## src/rtl/exec_pkg.sv

```systemverilog
// Shared encodings for the EX stage: mul/div ops, forwarding selects,
// ALU controls and the mul/div sequencer states.
package exec_pkg;

  typedef enum logic [1:0] {
    MD_MULTU = 2'b00,
    MD_MULT  = 2'b01,
    MD_DIVU  = 2'b10,
    MD_DIV   = 2'b11
  } md_op_e;

  typedef enum logic [1:0] {
    IDLE = 2'b00,
    RUN  = 2'b01,
    FIX  = 2'b10
  } md_state_e;

  localparam logic [1:0] FWD_REG = 2'b00;
  localparam logic [1:0] FWD_WB  = 2'b01;
  localparam logic [1:0] FWD_MEM = 2'b10;
  localparam logic [1:0] FWD_RSV = 2'b11;

  localparam logic [2:0] ALU_AND = 3'b000;
  localparam logic [2:0] ALU_OR  = 3'b001;
  localparam logic [2:0] ALU_ADD = 3'b010;
  localparam logic [2:0] ALU_SUB = 3'b110;
  localparam logic [2:0] ALU_SLT = 3'b111;

  function automatic logic md_is_div(input md_op_e op);
    return (op == MD_DIVU) || (op == MD_DIV);
  endfunction

  function automatic logic md_is_signed(input md_op_e op);
    return (op == MD_MULT) || (op == MD_DIV);
  endfunction

endpackage

```

## src/rtl/alu.sv

```systemverilog
// Core ALU: and/or/add/sub/set-less-than (signed).
module alu
  import exec_pkg::*;
#(
  parameter int WIDTH = 32
) (
  input  logic [WIDTH-1:0] a,
  input  logic [WIDTH-1:0] b,
  input  logic [2:0]       ctrl,
  output logic [WIDTH-1:0] y
);
  // unused control codes yield zero
  always_comb begin
    case (ctrl)
      ALU_AND: y = a & b;
      ALU_OR:  y = a | b;
      ALU_ADD: y = a + b;
      ALU_SUB: y = a - b;
      ALU_SLT: y = {{(WIDTH-1){1'b0}}, ($signed(a) < $signed(b))};
      default: y = '0;
    endcase
  end
endmodule

```

## src/rtl/md_unit.sv

```systemverilog
// Iterative radix-2 multiply / restoring divide with architectural HI/LO.
// Works on magnitudes for DATA_WIDTH steps, then fixes signs and writes HI/LO.
module md_unit
  import exec_pkg::*;
#(
  parameter int DATA_WIDTH   = 32,
  parameter int MD_CNT_WIDTH = 6
) (
  input  logic                  clk,
  input  logic                  rst_n,
  input  logic                  start,
  input  logic [1:0]            op,
  input  logic [DATA_WIDTH-1:0] a,
  input  logic [DATA_WIDTH-1:0] b,
  output logic                  busy,
  output logic [DATA_WIDTH-1:0] hi,
  output logic [DATA_WIDTH-1:0] lo,
  output logic                  div_zero
);
  localparam int DW = DATA_WIDTH;
  localparam logic [MD_CNT_WIDTH-1:0] LAST_STEP = MD_CNT_WIDTH'(DW - 1);

  md_state_e               state;
  md_op_e                  op_q;
  logic [MD_CNT_WIDTH-1:0] cnt;
  logic                    neg_a, neg_b;
  logic [DW-1:0]           a_q, b_mag, acc_hi, acc_lo;

  // operand magnitudes at acceptance; unsigned ops never negate
  md_op_e        op_in;
  logic          sa, sb;
  logic [DW-1:0] a_mag_in, b_mag_in;
  assign op_in    = md_op_e'(op);
  assign sa       = md_is_signed(op_in) & a[DW-1];
  assign sb       = md_is_signed(op_in) & b[DW-1];
  assign a_mag_in = sa ? -a : a;
  assign b_mag_in = sb ? -b : b;

  // shift-add step: acc_hi accumulates, acc_lo holds the multiplier
  logic [DW:0] mul_sum;
  assign mul_sum = {1'b0, acc_hi} + {1'b0, (acc_lo[0] ? b_mag : {DW{1'b0}})};

  // restoring step: acc_hi is the remainder, acc_lo shifts dividend out / quotient in
  logic [DW:0]   div_shift;
  logic          div_ok;
  logic [DW-1:0] div_rem;
  assign div_shift = {acc_hi, acc_lo[DW-1]};
  assign div_ok    = div_shift >= {1'b0, b_mag};
  assign div_rem   = div_shift[DW-1:0] - b_mag;

  // sign correction; MIN/-1 falls out naturally as MIN since -MIN wraps to MIN
  logic [2*DW-1:0] prod, prod_s;
  logic [DW-1:0]   quo_s, rem_s;
  assign prod   = {acc_hi, acc_lo};
  assign prod_s = (neg_a ^ neg_b) ? -prod : prod;
  assign quo_s  = (neg_a ^ neg_b) ? -acc_lo : acc_lo;
  assign rem_s  = neg_a ? -acc_hi : acc_hi;

  assign busy = (state != IDLE);

  // sequencer: IDLE accepts, RUN iterates DW times, FIX commits HI/LO
  always_ff @(posedge clk) begin
    if (!rst_n) begin
      state    <= IDLE;
      op_q     <= MD_MULTU;
      cnt      <= '0;
      neg_a    <= 1'b0;
      neg_b    <= 1'b0;
      a_q      <= '0;
      b_mag    <= '0;
      acc_hi   <= '0;
      acc_lo   <= '0;
      hi       <= '0;
      lo       <= '0;
      div_zero <= 1'b0;
    end else begin
      div_zero <= 1'b0;
      case (state)
        IDLE: begin
          if (start) begin
            state  <= RUN;
            op_q   <= op_in;
            cnt    <= '0;
            neg_a  <= sa;
            neg_b  <= sb;
            a_q    <= a;
            b_mag  <= b_mag_in;
            acc_hi <= '0;
            acc_lo <= a_mag_in;
          end
        end
        RUN: begin
          cnt <= cnt + 1'b1;
          if (!md_is_div(op_q)) begin
            acc_hi <= mul_sum[DW:1];
            acc_lo <= {mul_sum[0], acc_lo[DW-1:1]};
          end else if (div_ok) begin
            acc_hi <= div_rem;
            acc_lo <= {acc_lo[DW-2:0], 1'b1};
          end else begin
            acc_hi <= div_shift[DW-1:0];
            acc_lo <= {acc_lo[DW-2:0], 1'b0};
          end
          if (cnt == LAST_STEP) state <= FIX;
        end
        FIX: begin
          state <= IDLE;
          if (!md_is_div(op_q)) begin
            {hi, lo} <= prod_s;
          end else if (b_mag == '0) begin
            hi       <= a_q;
            lo       <= '1;
            div_zero <= 1'b1;
          end else begin
            hi <= rem_s;
            lo <= quo_s;
          end
        end
        default: state <= IDLE;
      endcase
    end
  end
endmodule

```

## src/rtl/mux_2_to_1.sv

```systemverilog
// Two-input word mux.
module mux_2_to_1 #(
  parameter int WIDTH = 32
) (
  input  logic             sel,
  input  logic [WIDTH-1:0] d0,
  input  logic [WIDTH-1:0] d1,
  output logic [WIDTH-1:0] y
);
  assign y = sel ? d1 : d0;
endmodule

```

## src/rtl/mux_4_to_1.sv

```systemverilog
// Four-input word mux.
module mux_4_to_1 #(
  parameter int WIDTH = 32
) (
  input  logic [1:0]       sel,
  input  logic [WIDTH-1:0] d0,
  input  logic [WIDTH-1:0] d1,
  input  logic [WIDTH-1:0] d2,
  input  logic [WIDTH-1:0] d3,
  output logic [WIDTH-1:0] y
);
  // plain select; all four legs are real data
  always_comb begin
    case (sel)
      2'b00:   y = d0;
      2'b01:   y = d1;
      2'b10:   y = d2;
      default: y = d3;
    endcase
  end
endmodule

```

## src/rtl/execute_stage_md.sv

```systemverilog
// EX stage: forwarding muxes, ALU, RegDst/ALUSrc selection, plus the
// mul/div unit with HI/LO readout and the stall request for HI/LO hazards.
module execute_stage_md
  import exec_pkg::*;
#(
  parameter int DATA_WIDTH    = 32,
  parameter int RF_ADDR_WIDTH = 5,
  parameter int MD_CNT_WIDTH  = 6
) (
  input  logic                     i_CLK,
  input  logic                     i_RST_n,
  input  logic [DATA_WIDTH-1:0]    i_SrcAE,
  input  logic [DATA_WIDTH-1:0]    i_SrcBE,
  input  logic [DATA_WIDTH-1:0]    i_ResultW,
  input  logic [DATA_WIDTH-1:0]    i_ALUOutM,
  input  logic [DATA_WIDTH-1:0]    i_SignImmE,
  input  logic [2:0]               i_ALUControlE,
  input  logic [1:0]               i_ForwardAE,
  input  logic [1:0]               i_ForwardBE,
  input  logic                     i_ALUSrcE,
  input  logic                     i_RegDstE,
  input  logic [RF_ADDR_WIDTH-1:0] i_RtE,
  input  logic [RF_ADDR_WIDTH-1:0] i_RdE,
  input  logic                     i_MDStartE,
  input  logic [1:0]               i_MDOpE,
  input  logic                     i_MFHiE,
  input  logic                     i_MFLoE,
  output logic [RF_ADDR_WIDTH-1:0] o_WriteRegE,
  output logic [DATA_WIDTH-1:0]    o_WriteDataE,
  output logic [DATA_WIDTH-1:0]    o_ALUOutE,
  output logic                     o_MDStallE,
  output logic                     o_DivZeroE
);
  logic [DATA_WIDTH-1:0] src_a, src_b, alu_y, hi, lo;
  logic                  md_busy;

  // reserved forward code 11 falls back to the register operand
  mux_4_to_1 #(.WIDTH(DATA_WIDTH)) u_fwd_a (
    .sel(i_ForwardAE), .d0(i_SrcAE), .d1(i_ResultW), .d2(i_ALUOutM), .d3(i_SrcAE), .y(src_a)
  );

  mux_4_to_1 #(.WIDTH(DATA_WIDTH)) u_fwd_b (
    .sel(i_ForwardBE), .d0(i_SrcBE), .d1(i_ResultW), .d2(i_ALUOutM), .d3(i_SrcBE), .y(o_WriteDataE)
  );

  mux_2_to_1 #(.WIDTH(DATA_WIDTH)) u_alusrc (
    .sel(i_ALUSrcE), .d0(o_WriteDataE), .d1(i_SignImmE), .y(src_b)
  );

  mux_2_to_1 #(.WIDTH(RF_ADDR_WIDTH)) u_regdst (
    .sel(i_RegDstE), .d0(i_RtE), .d1(i_RdE), .y(o_WriteRegE)
  );

  alu #(.WIDTH(DATA_WIDTH)) u_alu (
    .a(src_a), .b(src_b), .ctrl(i_ALUControlE), .y(alu_y)
  );

  // only HI/LO consumers and a second mul/div wait on a busy unit
  assign o_MDStallE = md_busy & (i_MDStartE | i_MFHiE | i_MFLoE);

  md_unit #(.DATA_WIDTH(DATA_WIDTH), .MD_CNT_WIDTH(MD_CNT_WIDTH)) u_md (
    .clk     (i_CLK),
    .rst_n   (i_RST_n),
    .start   (i_MDStartE & ~o_MDStallE),
    .op      (i_MDOpE),
    .a       (src_a),
    .b       (o_WriteDataE),
    .busy    (md_busy),
    .hi      (hi),
    .lo      (lo),
    .div_zero(o_DivZeroE)
  );

  assign o_ALUOutE = i_MFHiE ? hi : (i_MFLoE ? lo : alu_y);
endmodule
```

## config.mk

```make
export PLATFORM = ihp-sg13g2
export DESIGN_NAME = execute_stage_md
export DESIGN_NICKNAME = d
export VERILOG_FILES = /design/src/rtl/exec_pkg.sv /design/src/rtl/alu.sv /design/src/rtl/md_unit.sv /design/src/rtl/mux_2_to_1.sv /design/src/rtl/mux_4_to_1.sv /design/src/rtl/execute_stage_md.sv
export SDC_FILE = /design/constraint.sdc
export NUM_CORES = 1
export LEC_CHECK = 0
export ABC_AREA = 1
export BUFFER_PORTS_ARGS = -buffer_cell sg13g2_buf_2
export CAP_MARGIN = 10
export CORE_MARGIN = 22
export CORE_UTILIZATION = 30
export DETAILED_ROUTE_END_ITERATION = 6
export HOLD_SLACK_MARGIN = 0.12
export RECOVER_POWER = 100
export SLEW_MARGIN = 20
export SYNTH_ARGS = -nofsm -noshare
export SYNTH_HDL_FRONTEND = slang
export SYNTH_HIERARCHICAL = 1
export SYNTH_SLANG_ARGS = --single-unit
export TNS_END_PERCENT = 1
```

## constraint.sdc

```tcl
create_clock -name i_CLK -period 14.55 [get_ports i_CLK]
set_clock_uncertainty 0.05 [all_clocks]
set_input_delay 2.91 -clock i_CLK [delete_from_list [all_inputs] [get_ports i_CLK]]
set_output_delay 2.91 -clock i_CLK [all_outputs]
set_load 0.05 [all_outputs]
```

==> results of run 1 <==
-- sequential cells by signal, summed over array words and instances, names as in the netlist --
register	flops
u_md/neg_b	1
u_md/b_mag	32
u_md/op_q	1
u_md/neg_a	1
u_md/cnt	6
u_md/acc_hi	32
u_md/lo	32
u_md/a_q	32
u_md/state	2
u_md/div_zero	1
u_md/acc_lo	32
u_md/hi	32
-- final cells by class --
type | count | area share [%]
clock buffers | 33 | 3.17
multi-input cells | 2983 | 58.8
clock inverters | 1 | 0.0230
tie cells | 204 | 3.13
repair buffers | 516 | 8.63
inverters | 399 | 5.06
flip-flops and latches | 204 | 21.2
-- per-layer routing --
layer | vias up | share of wire (%) | global-route usage (%)
Metal3 | 968 | 51 | 16.2
Metal2 | 11917 | 43 | 19.0
Metal5 | - | 0.12 | 0
Metal1 | 13334 | - | -
Metal4 | 13 | 6.2 | 0.419
-- cell families (layout without fill, tap and decap cells) --
logic type / after synthesis / after routing
AO/OA/AOI/OAI: 804 / 804
buffers and inverters: 661 / 949
XOR/XNOR: 123 / 123
flip-flops: 204 / 204
AND/OR/NAND/NOR: 2056 / 2056
other: 1 / 204
-- power groups by stage --
stage	combinational, W	sequential (W)	clock [W]
after floorplan	0.000480	0.000831	0
after global placement	0.000609	0.000854	0
after detailed placement	0.000615	0.000855	0
after CTS	0.000617	0.000849	0.000515
after global routing	0.000678	0.000852	0.000533
final	0.000617	0.000848	0.000517
-- worst min path at each step --
stage,startpoint,endpoint,slack (ns)
6_report,u_md/cnt[4],u_md/cnt[4],0.24
3_3_place_gp,u_md/cnt[2],u_md/cnt[2],0.23
5_1_grt,u_md/cnt[1],u_md/cnt[1],0.25
4_1_cts,u_md/cnt[4],u_md/cnt[4],0.24
3_5_place_dp,u_md/cnt[1],u_md/cnt[1],0.23
2_1_floorplan,u_md/cnt[5],u_md/state[1],0.21
-- through the flow --
step | std cells | cell area (µm²) | util (%) | setup WS (ns)
floorplan | 4052 | 45500 | - | 4.92
global placement | 4306 | 46100 | 31.6 | 4.08
detailed placement | 4306 | 46100 | 31.6 | 4.09
CTS | 4340 | 47600 | 32.6 | 4.07
global route | 4340 | 47200 | 32.3 | 3.37
finish | 4340 | 47200 | 32.3 | 3.87
-- tightest hold or removal path, cell delays in order, from the launching register on --
cell and delay [ns]:
sg13g2_dfrbpq_1 0.17, sg13g2_a21oi_1 0.05, sg13g2_nor2_1 0.04
-- cell usage in the layout (no fill, tap or decap), types with 126 or more instances in the layout --
master           Yosys  routed
sg13g2_nand3_1     233     233
sg13g2_a21oi_1     386     388
sg13g2_nand2_2     243     220
sg13g2_o21ai_1     315     315
sg13g2_nor2_1      371     388
sg13g2_nor2b_2     242     238
sg13g2_inv_1       359     363
sg13g2_nor3_1      116     126
sg13g2_tiehi         1     204
sg13g2_nand2_1     594     617
sg13g2_dfrbpq_1    204     204
sg13g2_buf_2        25     184
sg13g2_buf_1       156     332
==> parameters.txt, run 1 <==
Parameter                              Value

Status
  Status    finished, final reports clean

Clocking
  Source-to-sink clock delay at the later pin of the worst-skew pair    0.26 ns
  Number of hold-repair buffers added at the cts stage    0
  CTS-repair resized insts    0
  Clock Path Buffers    3
  Number of buffers inserted by post-CTS setup repair    0
  Post-CTS clock slew at the launch and capture registers of the worst setup and hold paths    0.03 ns
  Clock root cell    sg13g2_buf_16
  TritonCTS clock tree    built
  Number of H-tree branching levels    2
  Number of buffers created by CTS    31
  Count of clock tree sinks    204

Timing
  Number of slew-limit violations in the final report    0
  Sum Neg Setup Slack    0 ns
  Achievable Freq    93.6 MHz
  Tightest Pin Transition    0.609 ns
  Share of the clock period used by the worst path after layout    73.4%
  Final count of negative-setup-slack endpoints    0
  Unrepaired setup endpoints after global routing    no
  Final critical-path required period    10.68 ns
  Final hold violations    0
  Number of max-fanout violations in the final report    0
  Worst slew margin    75.7%
  Hold Worst Slack    0.240 ns

Floorplanning
  Overall die height    427 µm
  Die width    427 µm
  Area of the core region    146,000 µm²
  Initial standard-cell utilization of the core    30.1%
  Total I/O pin count    257
  Die area    182,000 µm²
  # rows    101
  Number of well taps    0

Yosys
  Seq cells post-synth    204
  Fraction of synthesized area in multiplexers    0%
  Biggest area contributors in the synthesized netlist    sg13g2_dfrbpq_1 (23%), sg13g2_nand2_1 (9.8%), sg13g2_a21oi_1 (8.0%)
  Area fraction in compound gates after synthesis    17.4%
  Average cell area after synthesis    11.4 µm²
  Fraction of post-synthesis cell area in the top cell type by area    22.7%
  Count of unique library cells instantiated by Yosys    39
  Count of yosys warnings during synthesis    9
  Prevailing post-synth register cell    sg13g2_dfrbpq_1
  Top cells by count, synth    sg13g2_nand2_1 (594), sg13g2_a21oi_1 (386), sg13g2_nor2_1 (371), sg13g2_inv_1 (359), sg13g2_o21ai_1 (315)
  Most common cell in the netlist    sg13g2_nand2_1
  Area fraction in and, or, nand and nor cells after synthesis    42.2%
  Dominant combinational cell family by area after synthesis    simple AND/OR/NAND/NOR gates
  Cell taking the most area after synthesis    sg13g2_dfrbpq_1
  Synth Instances    3,849
  Post-synthesis sequential area ratio    22.7%
  Xor/xnor cell area share of the yosys netlist    4.06%
  Post-Syn Area    44,000 µm²

Finish
  Area taken by multi-input logic gates    27,800 µm²
  Number of nets in the layout    4,525
  Proportion of layout cells with a drive suffix above 1    17.1%
  FF+latch area    9990 µm²
  Area added between synthesis and finish    7.39%
  Fillers    10,082
  Ant diodes    0

Power and ir drop
  Comb power frac    31.1%
  Clk pwr share    26.1%
  Sequential cell fraction of total power    42.8%
  Total power of the final layout    0.00198 W
  Power per unit of standard cell area    41.9 nW/µm²
  Static Leak    6330 nW
  Cell internal power dissipation    0.00135 W
  Maximum VDD drop    1.95 mV
  Fraction of power spent switching nets    31.6%
  Net switching power of the design    0.000626 W

Drt
  Number of design rule violations left after detail routing    0
  Per-cell via count in the routed design    6.04
  Routed Metal3 length    64,900 µm
  Routed wire length on Metal4    7930 µm
  Number of detailed-routing iterations run before antenna repair    5
  Antenna-violating nets left    0
  Detailed-route via count    26,232
  Routed wire per std cell    29.5 µm
  Initial DRC count    1,814
  Total Routed Length    128,000 µm
  Total routed wire length on the Metal2 layer    55,000 µm

Global route
  GRT overflow    0
  Vias in the first global route    25,282
  GR Util All Layers    8.82%
  Number of antenna violations at the first check in global routing    0
  Maximum number of pins on one net before global-route repair    9
  First-pass GRT wire length    185,000 µm

Worst setup path
  Reg-to-reg slack, setup    9.63 ns
  Crit Path Class    primary input to primary output
  Signal arrival time at the worst endpoint    7.72 ns
  Timing startpoint of the critical path    i_ForwardAE[1]
  Critical path endpoint    o_ALUOutE[31]
  Startpoint Class    primary input
  CP Data Required Time    11.59 ns
  Critical-path cell with the highest stage delay    sg13g2_buf_1
  R2R Path End    u_md/hi[19]
  Beginning of the worst register-to-register path    u_md/acc_lo[0]
  CP top delay family    simple AND/OR/NAND/NOR gates
  Critical path's largest stage delay    0.28 ns
  Count of cells along the worst register-to-register path    32
  Largest fanout on the critical path    8
  Bufs and invs on worst path    7
  Most Frequent Cell on Critical Path    sg13g2_nand2_2
  Crit path capture type    primary output
  Number of cells on the critical path    49

Flow run
  Max-capacitance violation count    0

Worst hold path
  Count of cells along the worst hold path    2
  Worst min path class    flip-flop to flip-flop

Placed design
  GP Congestion    0.610
  Number of input and output port buffers inserted    256
  Hpwl dp    109,000 µm
No activity file was read; power rests on OpenSTA's default activity.
==> inputs of run 2 (changes only) <==
==> constraint.sdc (replaced) <==
create_clock -name i_CLK -period 10.9 [get_ports i_CLK]
set_clock_uncertainty 0.05 [all_clocks]
set_input_delay 2.18 -clock i_CLK [delete_from_list [all_inputs] [get_ports i_CLK]]
set_output_delay 2.18 -clock i_CLK [all_outputs]
set_load 0.05 [all_outputs]
==> run 2 against run 1 <==
  * Global-route usage up 0.071 points
  * Clock-buffer cell count stayed put
  * Cell count is essentially flat
  * Non-clock buffer count down 1
  * Flip-flop and latch count unchanged
  * Utilization barely moved
  * Setup slack got worse by 2.3 ns
  * Combinational power increased by 33%
  * Clock power rose by 33%
  * First-iteration DRC count increased by 0.61%
  * Die area is the same
  * Sequential power grew 33%
  * Critical path type unchanged
  * Largest power group unchanged
==> parameters.txt, run 2 (synthesis results as in run 1) <==
Parameter                              Value

Drt
  Initial DRC count    1,825 (was 1,814)
  Number of design rule violations left after detail routing    0 (unchanged)
  Number of detailed-routing iterations run before antenna repair    5 (unchanged)
  Per-cell via count in the routed design    6.07 (was 6.04)
  Total Routed Length    128,000 µm (about the same)
  Antenna-violating nets left    0 (unchanged)
  Detailed-route via count    26,354 (was 26,232)
  Routed wire per std cell    29.6 µm (was 29.5 µm)

Global route
  Vias in the first global route    25,422 (was 25,282)
  Number of antenna violations at the first check in global routing    0 (unchanged)
  First-pass GRT wire length    187,000 µm (was 185,000 µm)
  GRT overflow    0 (unchanged)
  GR Util All Layers    8.90% (was 8.82%)
  Maximum number of pins on one net before global-route repair    9 (unchanged)

Power and ir drop
  Comb power frac    31.1% (about the same)
  Clk pwr share    26.1% (about the same)
  Static Leak    6310 nW (was 6330 nW)
  Power per unit of standard cell area    56.0 nW/µm² (was 41.9 nW/µm²)
  Sequential cell fraction of total power    42.8% (about the same)
  Fraction of power spent switching nets    31.7% (was 31.6%)
  Cell internal power dissipation    0.00180 W (was 0.00135 W)
  Net switching power of the design    0.000838 W (was 0.000626 W)
  Total power of the final layout    0.00264 W (was 0.00198 W)
  Maximum VDD drop    4.75 mV (was 1.95 mV)

Worst setup path
  Signal arrival time at the worst endpoint    7.13 ns (was 7.72 ns)
  Critical path's largest stage delay    0.29 ns (was 0.28 ns)
  Crit Path Class    primary input to primary output (unchanged)
  Crit path capture type    primary output (unchanged)
  Largest fanout on the critical path    8 (unchanged)
  Startpoint Class    primary input (unchanged)
  CP Data Required Time    8.67 ns (was 11.59 ns)
  Most Frequent Cell on Critical Path    sg13g2_nand2_2 (unchanged)
  Critical-path cell with the highest stage delay    sg13g2_buf_1 (unchanged)

Placed design
  Hpwl dp    109,000 µm (about the same)
  GP Congestion    0.612 (was 0.610)
  Number of input and output port buffers inserted    256 (unchanged)

Finish
  FF+latch area    9990 µm² (unchanged)
  Proportion of layout cells with a drive suffix above 1    16.9% (was 17.1%)
  Fillers    10,165 (was 10,082)
  Area added between synthesis and finish    7.30% (was 7.39%)
  Number of nets in the layout    4,524 (was 4,525)
  Area taken by multi-input logic gates    27,800 µm² (about the same)
  Leading cell types in the layout, fill and taps excluded    sg13g2_nand2_1 (622), sg13g2_a21oi_1 (391), sg13g2_nor2_1 (389), sg13g2_inv_1 (363), sg13g2_buf_1 (332) (was sg13g2_nand2_1 (617), sg13g2_nor2_1 (388), sg13g2_a21oi_1 (388), sg13g2_inv_1 (363), sg13g2_buf_1 (332))
  Ant diodes    0 (unchanged)
  Post-route core utilization    32.3% (about the same)
  Most frequent standard cell in the layout excluding fill and tap cells    sg13g2_nand2_1 (unchanged)

Floorplanning
  Number of well taps    0 (unchanged)
  # rows    101 (unchanged)
  Overall die height    427 µm (unchanged)
  Area of the core region    146,000 µm² (unchanged)
  Total I/O pin count    257 (unchanged)
  Die width    427 µm (unchanged)
  Initial standard-cell utilization of the core    30.1% (unchanged)
  Die area    182,000 µm² (unchanged)

Timing
  Sum Neg Setup Slack    0 ns (unchanged)
  Number of slew-limit violations in the final report    0 (unchanged)
  Final critical-path required period    9.36 ns
  Achievable Freq    107 MHz
  Worst slew margin    78.5% (was 75.7%)
  Final hold violations    0 (unchanged)
  Number of max-fanout violations in the final report    0 (unchanged)
  Unrepaired setup endpoints after global routing    no (unchanged)
  Share of the clock period used by the worst path after layout    85.9%
  Tightest Pin Transition    0.538 ns (was 0.609 ns)
  Final count of negative-setup-slack endpoints    0 (unchanged)

Status
  Status    finished, final reports clean (unchanged)

Clocking
  Clock root cell    sg13g2_buf_16 (unchanged)
  CTS-repair resized insts    0 (unchanged)
  TritonCTS clock tree    built (unchanged)
  Post-CTS clock slew at the launch and capture registers of the worst setup and hold paths    0.03 ns (about the same)
  Number of hold-repair buffers added at the cts stage    0 (unchanged)
  Number of H-tree branching levels    2 (unchanged)
  Number of buffers created by CTS    31 (unchanged)
  Clock Path Buffers    3 (unchanged)
  Number of buffers inserted by post-CTS setup repair    0 (unchanged)
  Count of clock tree sinks    204 (unchanged)
  Source-to-sink clock delay at the later pin of the worst-skew pair    0.27 ns (was 0.26 ns)

Flow run
  Max-capacitance violation count    0 (unchanged)

Worst hold path
  Worst min path class    flip-flop to flip-flop (unchanged)
[run 2: critical path, delay by kind of cell]
family                 cells  cell delay [ns]
AOI/OAI and AO/OA          6             0.77
buffers and inverters      7             1.25
and+or+nand+nor           36             2.93
[run 2: per-stage QoR]
| stage | hold WS [ns] | cells | instance area (µm²) | worst slack, ns |
|---|---|---|---|---|
| finish | 0.240 | 4339 | 47200 | 1.54 |
| detailed placement | 0.232 | 4305 | 46100 | 1.82 |
| CTS | 0.240 | 4339 | 47600 | 1.81 |
| global route | 0.256 | 4339 | 47200 | 1.13 |
| floorplan | 0.208 | 4052 | 45500 | 2.73 |
| global placement | 0.229 | 4305 | 46100 | 1.88 |
[run 2: power by group through the flow]
stage	clock network [W]	logic, W	registers (W)
floorplan	0	0.000641	0.00111
global placement	0	0.000813	0.00114
detailed placement	0	0.000820	0.00114
CTS	0.000689	0.000823	0.00113
global route	0.000717	0.000904	0.00114
finish	0.000689	0.000822	0.00113
[run 2: area by class of cell]
class | instances | share of cell area, %
Inverter | 399 | 5.07
Clock buffer | 33 | 3.17
Timing Repair Buffer | 515 | 8.62
Multi-Input combinational cell | 2983 | 58.8
Sequential cell | 204 | 21.2
Tie cell | 204 | 3.14
Clock inverter | 1 | 0.0231
[run 2: path summary, 6_finish.rpt]
path	start	to	slack, ns	depth (start not counted)
setup reg to reg	u_md/acc_lo[0]	u_md/hi[19]	5.98	32
hold reg to reg	u_md/cnt[5]	u_md/state[1]	0.24	1
hold / removal	u_md/cnt[5]	u_md/state[1]	0.24	1
setup / recovery	i_ForwardAE[1]	o_ALUOutE[31]	1.54	49
[run 2: metal layers]
metal / GRT usage, % / vias to the layer above / part of all wire, % / routed length [µm]
Metal1: - / 13321 / - / -
Metal2: 19.2 / 12058 / 44 / 55900
Metal3: 16.3 / 945 / 51 / 65200
Metal4: 0.316 / 30 / 5.6 / 7160
Metal5: 0 / - / 0.12 / 153
==> inputs of run 3 (changes only) <==
--- a/config.mk
+++ b/config.mk
@@ -8,14 +8,17 @@
 export ABC_AREA = 1
 export BUFFER_PORTS_ARGS = -buffer_cell sg13g2_buf_2
 export CAP_MARGIN = 10
+export CELL_PAD_IN_SITES_DETAIL_PLACEMENT = 1
+export CELL_PAD_IN_SITES_GLOBAL_PLACEMENT = 2
 export CORE_MARGIN = 22
 export CORE_UTILIZATION = 30
 export DETAILED_ROUTE_END_ITERATION = 6
 export HOLD_SLACK_MARGIN = 0.12
+export PLACE_DENSITY_LB_ADDON = 0.1
 export RECOVER_POWER = 100
 export SLEW_MARGIN = 20
 export SYNTH_ARGS = -nofsm -noshare
 export SYNTH_HDL_FRONTEND = slang
 export SYNTH_HIERARCHICAL = 1
 export SYNTH_SLANG_ARGS = --single-unit
-export TNS_END_PERCENT = 1
+export TNS_END_PERCENT = 30
==> run 3 against run 2 <==
  * Final area up 0.16%
  * Highest routed layer unchanged
  * Total power up 1.9%
  * Flip-flop and latch count unchanged
  * Critical path depth down 4
  * Clock power up 3%
  * Via count down 2.0%
  * Worst hold slack about the same
==> parameters.txt, run 3 (synthesis results as in run 1) <==
Parameter                              Value

Status
  Status    finished, final reports clean (unchanged)

Clocking
  CTS-repair resized insts    0 (unchanged)
  Clock root cell    sg13g2_buf_16 (unchanged)
  Number of H-tree branching levels    2 (unchanged)
  Number of buffers created by CTS    31 (unchanged)
  Number of buffers inserted by post-CTS setup repair    0 (unchanged)
  Post-CTS clock slew at the launch and capture registers of the worst setup and hold paths    0.03 ns (about the same)
  TritonCTS clock tree    built (unchanged)
  Number of hold-repair buffers added at the cts stage    0 (unchanged)
  Clock Path Buffers    3 (unchanged)
  Source-to-sink clock delay at the later pin of the worst-skew pair    0.27 ns (about the same)
  Count of clock tree sinks    204 (unchanged)

Timing
  Worst slew margin    75.9% (was 78.5%)
  Tightest Pin Transition    0.605 ns (was 0.538 ns)
  Achievable Freq    109 MHz (was 107 MHz)
  Final setup margin    1.69 ns (was 1.54 ns)
  Unrepaired setup endpoints after global routing    no (unchanged)
  Number of slew-limit violations in the final report    0 (unchanged)
  Share of the clock period used by the worst path after layout    84.5% (was 85.9%)
  Final hold violations    0 (unchanged)
  Final critical-path required period    9.21 ns (was 9.36 ns)
  Number of max-fanout violations in the final report    0 (unchanged)
  Final count of negative-setup-slack endpoints    0 (unchanged)
  Sum Neg Setup Slack    0 ns (unchanged)

Worst setup path
  Most Frequent Cell on Critical Path    sg13g2_nand2_2 (unchanged)
  Count of cells along the worst register-to-register path    33 (was 32)
  CP Data Required Time    8.67 ns (about the same)
  Crit Path Class    primary input to primary output (unchanged)
  Startpoint Class    primary input (unchanged)
  Crit path capture type    primary output (unchanged)
  Largest fanout on the critical path    8 (unchanged)
  Critical-path cell with the highest stage delay    sg13g2_nand2_1 (was sg13g2_buf_1)
  Signal arrival time at the worst endpoint    6.98 ns (was 7.13 ns)
  Critical path's largest stage delay    0.27 ns (was 0.29 ns)
  Reg-to-reg slack, setup    5.70 ns (was 5.98 ns)
  Beginning of the worst register-to-register path    u_md/acc_lo[0] (unchanged)
  R2R Path End    u_md/hi[19] (unchanged)

Floorplanning
  Die width    427 µm (unchanged)
  Die area    182,000 µm² (unchanged)
  Initial standard-cell utilization of the core    30.1% (unchanged)
  Overall die height    427 µm (unchanged)
  Total I/O pin count    257 (unchanged)
  Area of the core region    146,000 µm² (unchanged)
  Number of well taps    0 (unchanged)
  # rows    101 (unchanged)

Global route
  Vias in the first global route    27,618 (was 25,422)
  First-pass GRT wire length    224,000 µm (was 187,000 µm)
  Number of antenna violations at the first check in global routing    1 (was 0)
  Maximum number of pins on one net before global-route repair    9 (unchanged)
  GRT overflow    0 (unchanged)
  GR Util All Layers    11.1% (was 8.90%)

Drt
  Number of detailed-routing iterations run before antenna repair    5 (unchanged)
  Total routed wire length on the Metal2 layer    75,800 µm (was 55,900 µm)
  Number of design rule violations left after detail routing    0 (unchanged)
  Routed wire per std cell    36.2 µm (was 29.6 µm)
  Routed wire length on Metal4    2820 µm (was 7160 µm)
  Per-cell via count in the routed design    5.93 (was 6.07)
  Highest metal layer used by the detailed router    Metal5 (unchanged)
  Total Routed Length    157,000 µm (was 128,000 µm)
  Routed Metal3 length    78,600 µm (was 65,200 µm)
  Initial DRC count    1,169 (was 1,825)
  Detailed-route via count    25,814 (was 26,354)
  Antenna-violating nets left    0 (unchanged)

Finish
  Fillers    11,494 (was 10,165)
  FF+latch area    9990 µm² (unchanged)
  Most frequent standard cell in the layout excluding fill and tap cells    sg13g2_nand2_1 (unchanged)
  Area taken by multi-input logic gates    27,700 µm² (was 27,800 µm²)
  Proportion of layout cells with a drive suffix above 1    17.0% (was 16.9%)
  Non-Filler Instances    4,351 (was 4,339)
  Leading cell types in the layout, fill and taps excluded    sg13g2_nand2_1 (631), sg13g2_a21oi_1 (391), sg13g2_nor2_1 (388), sg13g2_inv_1 (365), sg13g2_buf_1 (328) (was sg13g2_nand2_1 (622), sg13g2_a21oi_1 (391), sg13g2_nor2_1 (389), sg13g2_inv_1 (363), sg13g2_buf_1 (332))
  Area added between synthesis and finish    7.47% (was 7.30%)
  Number of nets in the layout    4,535 (was 4,524)

Placed design
  Hpwl dp    135,000 µm (was 109,000 µm)
  Number of input and output port buffers inserted    256 (unchanged)
  GP Congestion    0.606 (was 0.612)
  DP Worst Slack    1.99 ns (was 1.82 ns)
  Number of cells after detailed placement    4,316 (was 4,305)

Worst hold path
  Count of cells along the worst hold path    2 (was 1)
  Worst hold path endpoint    u_md/cnt[2] (was u_md/state[1])
  Worst min path class    flip-flop to flip-flop (unchanged)
  Worst min-delay path startpoint    u_md/cnt[2] (was u_md/cnt[5])

Power and ir drop
  Power per unit of standard cell area    57.0 nW/µm² (was 56.0 nW/µm²)
  Maximum VDD drop    1.22 mV (was 4.75 mV)
  Static Leak    5940 nW (was 6310 nW)

Flow run
  Max-capacitance violation count    0 (unchanged)
[run 3: cell types whose count changed in the layout (fill, tap and decap cells not counted), sizes merged]
cell	change
buf	+11
antennanp	+1
[run 3: worst max-delay path by stage]
stage	slack [ns]	end	cells after the start	from
2_1_floorplan	2.73	o_ALUOutE[31]	62	i_ForwardBE[1]
3_3_place_gp	2.04	o_ALUOutE[30]	57	i_ForwardBE[0]
3_5_place_dp	1.99	o_ALUOutE[30]	57	i_ForwardBE[0]
4_1_cts	1.98	o_ALUOutE[30]	57	i_ForwardBE[0]
5_1_grt	1.11	o_ALUOutE[30]	45	i_ForwardAE[1]
6_report	1.69	o_ALUOutE[30]	45	i_ForwardAE[1]
[run 3: metrics by stage]
stage / util, % / cell area, µm² / power (W) / hold WS [ns]
final: 32.4 / 47300 / 0.00269 / 0.240
after global routing: 32.4 / 47300 / 0.00283 / 0.253
after CTS: 32.7 / 47700 / 0.00272 / 0.237
after detailed placement: 31.6 / 46200 / 0.00201 / 0.229
after global placement: 31.6 / 46200 / 0.00201 / 0.225
after floorplan: - / 45500 / 0.00175 / 0.208
[run 3: area by class of cell]
| class | instances | area share (%) |
|---|---|---|
| multi-input cells | 2983 | 58.6 |
| inverters | 399 | 5.05 |
| flip-flops and latches | 204 | 21.1 |
| repair buffers | 526 | 8.84 |
| diodes | 1 | 0.0115 |
| tie cells | 204 | 3.13 |
| clock inverters | 1 | 0.0230 |
| clock buffers | 33 | 3.17 |
[run 3: per-layer routing]
layer   track usage [%]  up-vias
Metal1                -    13344
Metal2             24.5    12154
Metal3             19.9      314
Metal4           0.0709        2
Metal5           0.0481        -
[run 3: worst max-delay path, delay by kind of cell]
family                 cells  cell delay [ns]
buffers and inverters      3             0.65
AND/OR/NAND/NOR           35             3.26
AO/OA/AOI/OAI              7             0.92
[run 3: power by group]
group / internal (W) / switching, W
Clock: 0.000442 / 0.000261
Sequential: 0.00109 / 0.0000457
Combinational: 0.000271 / 0.000581
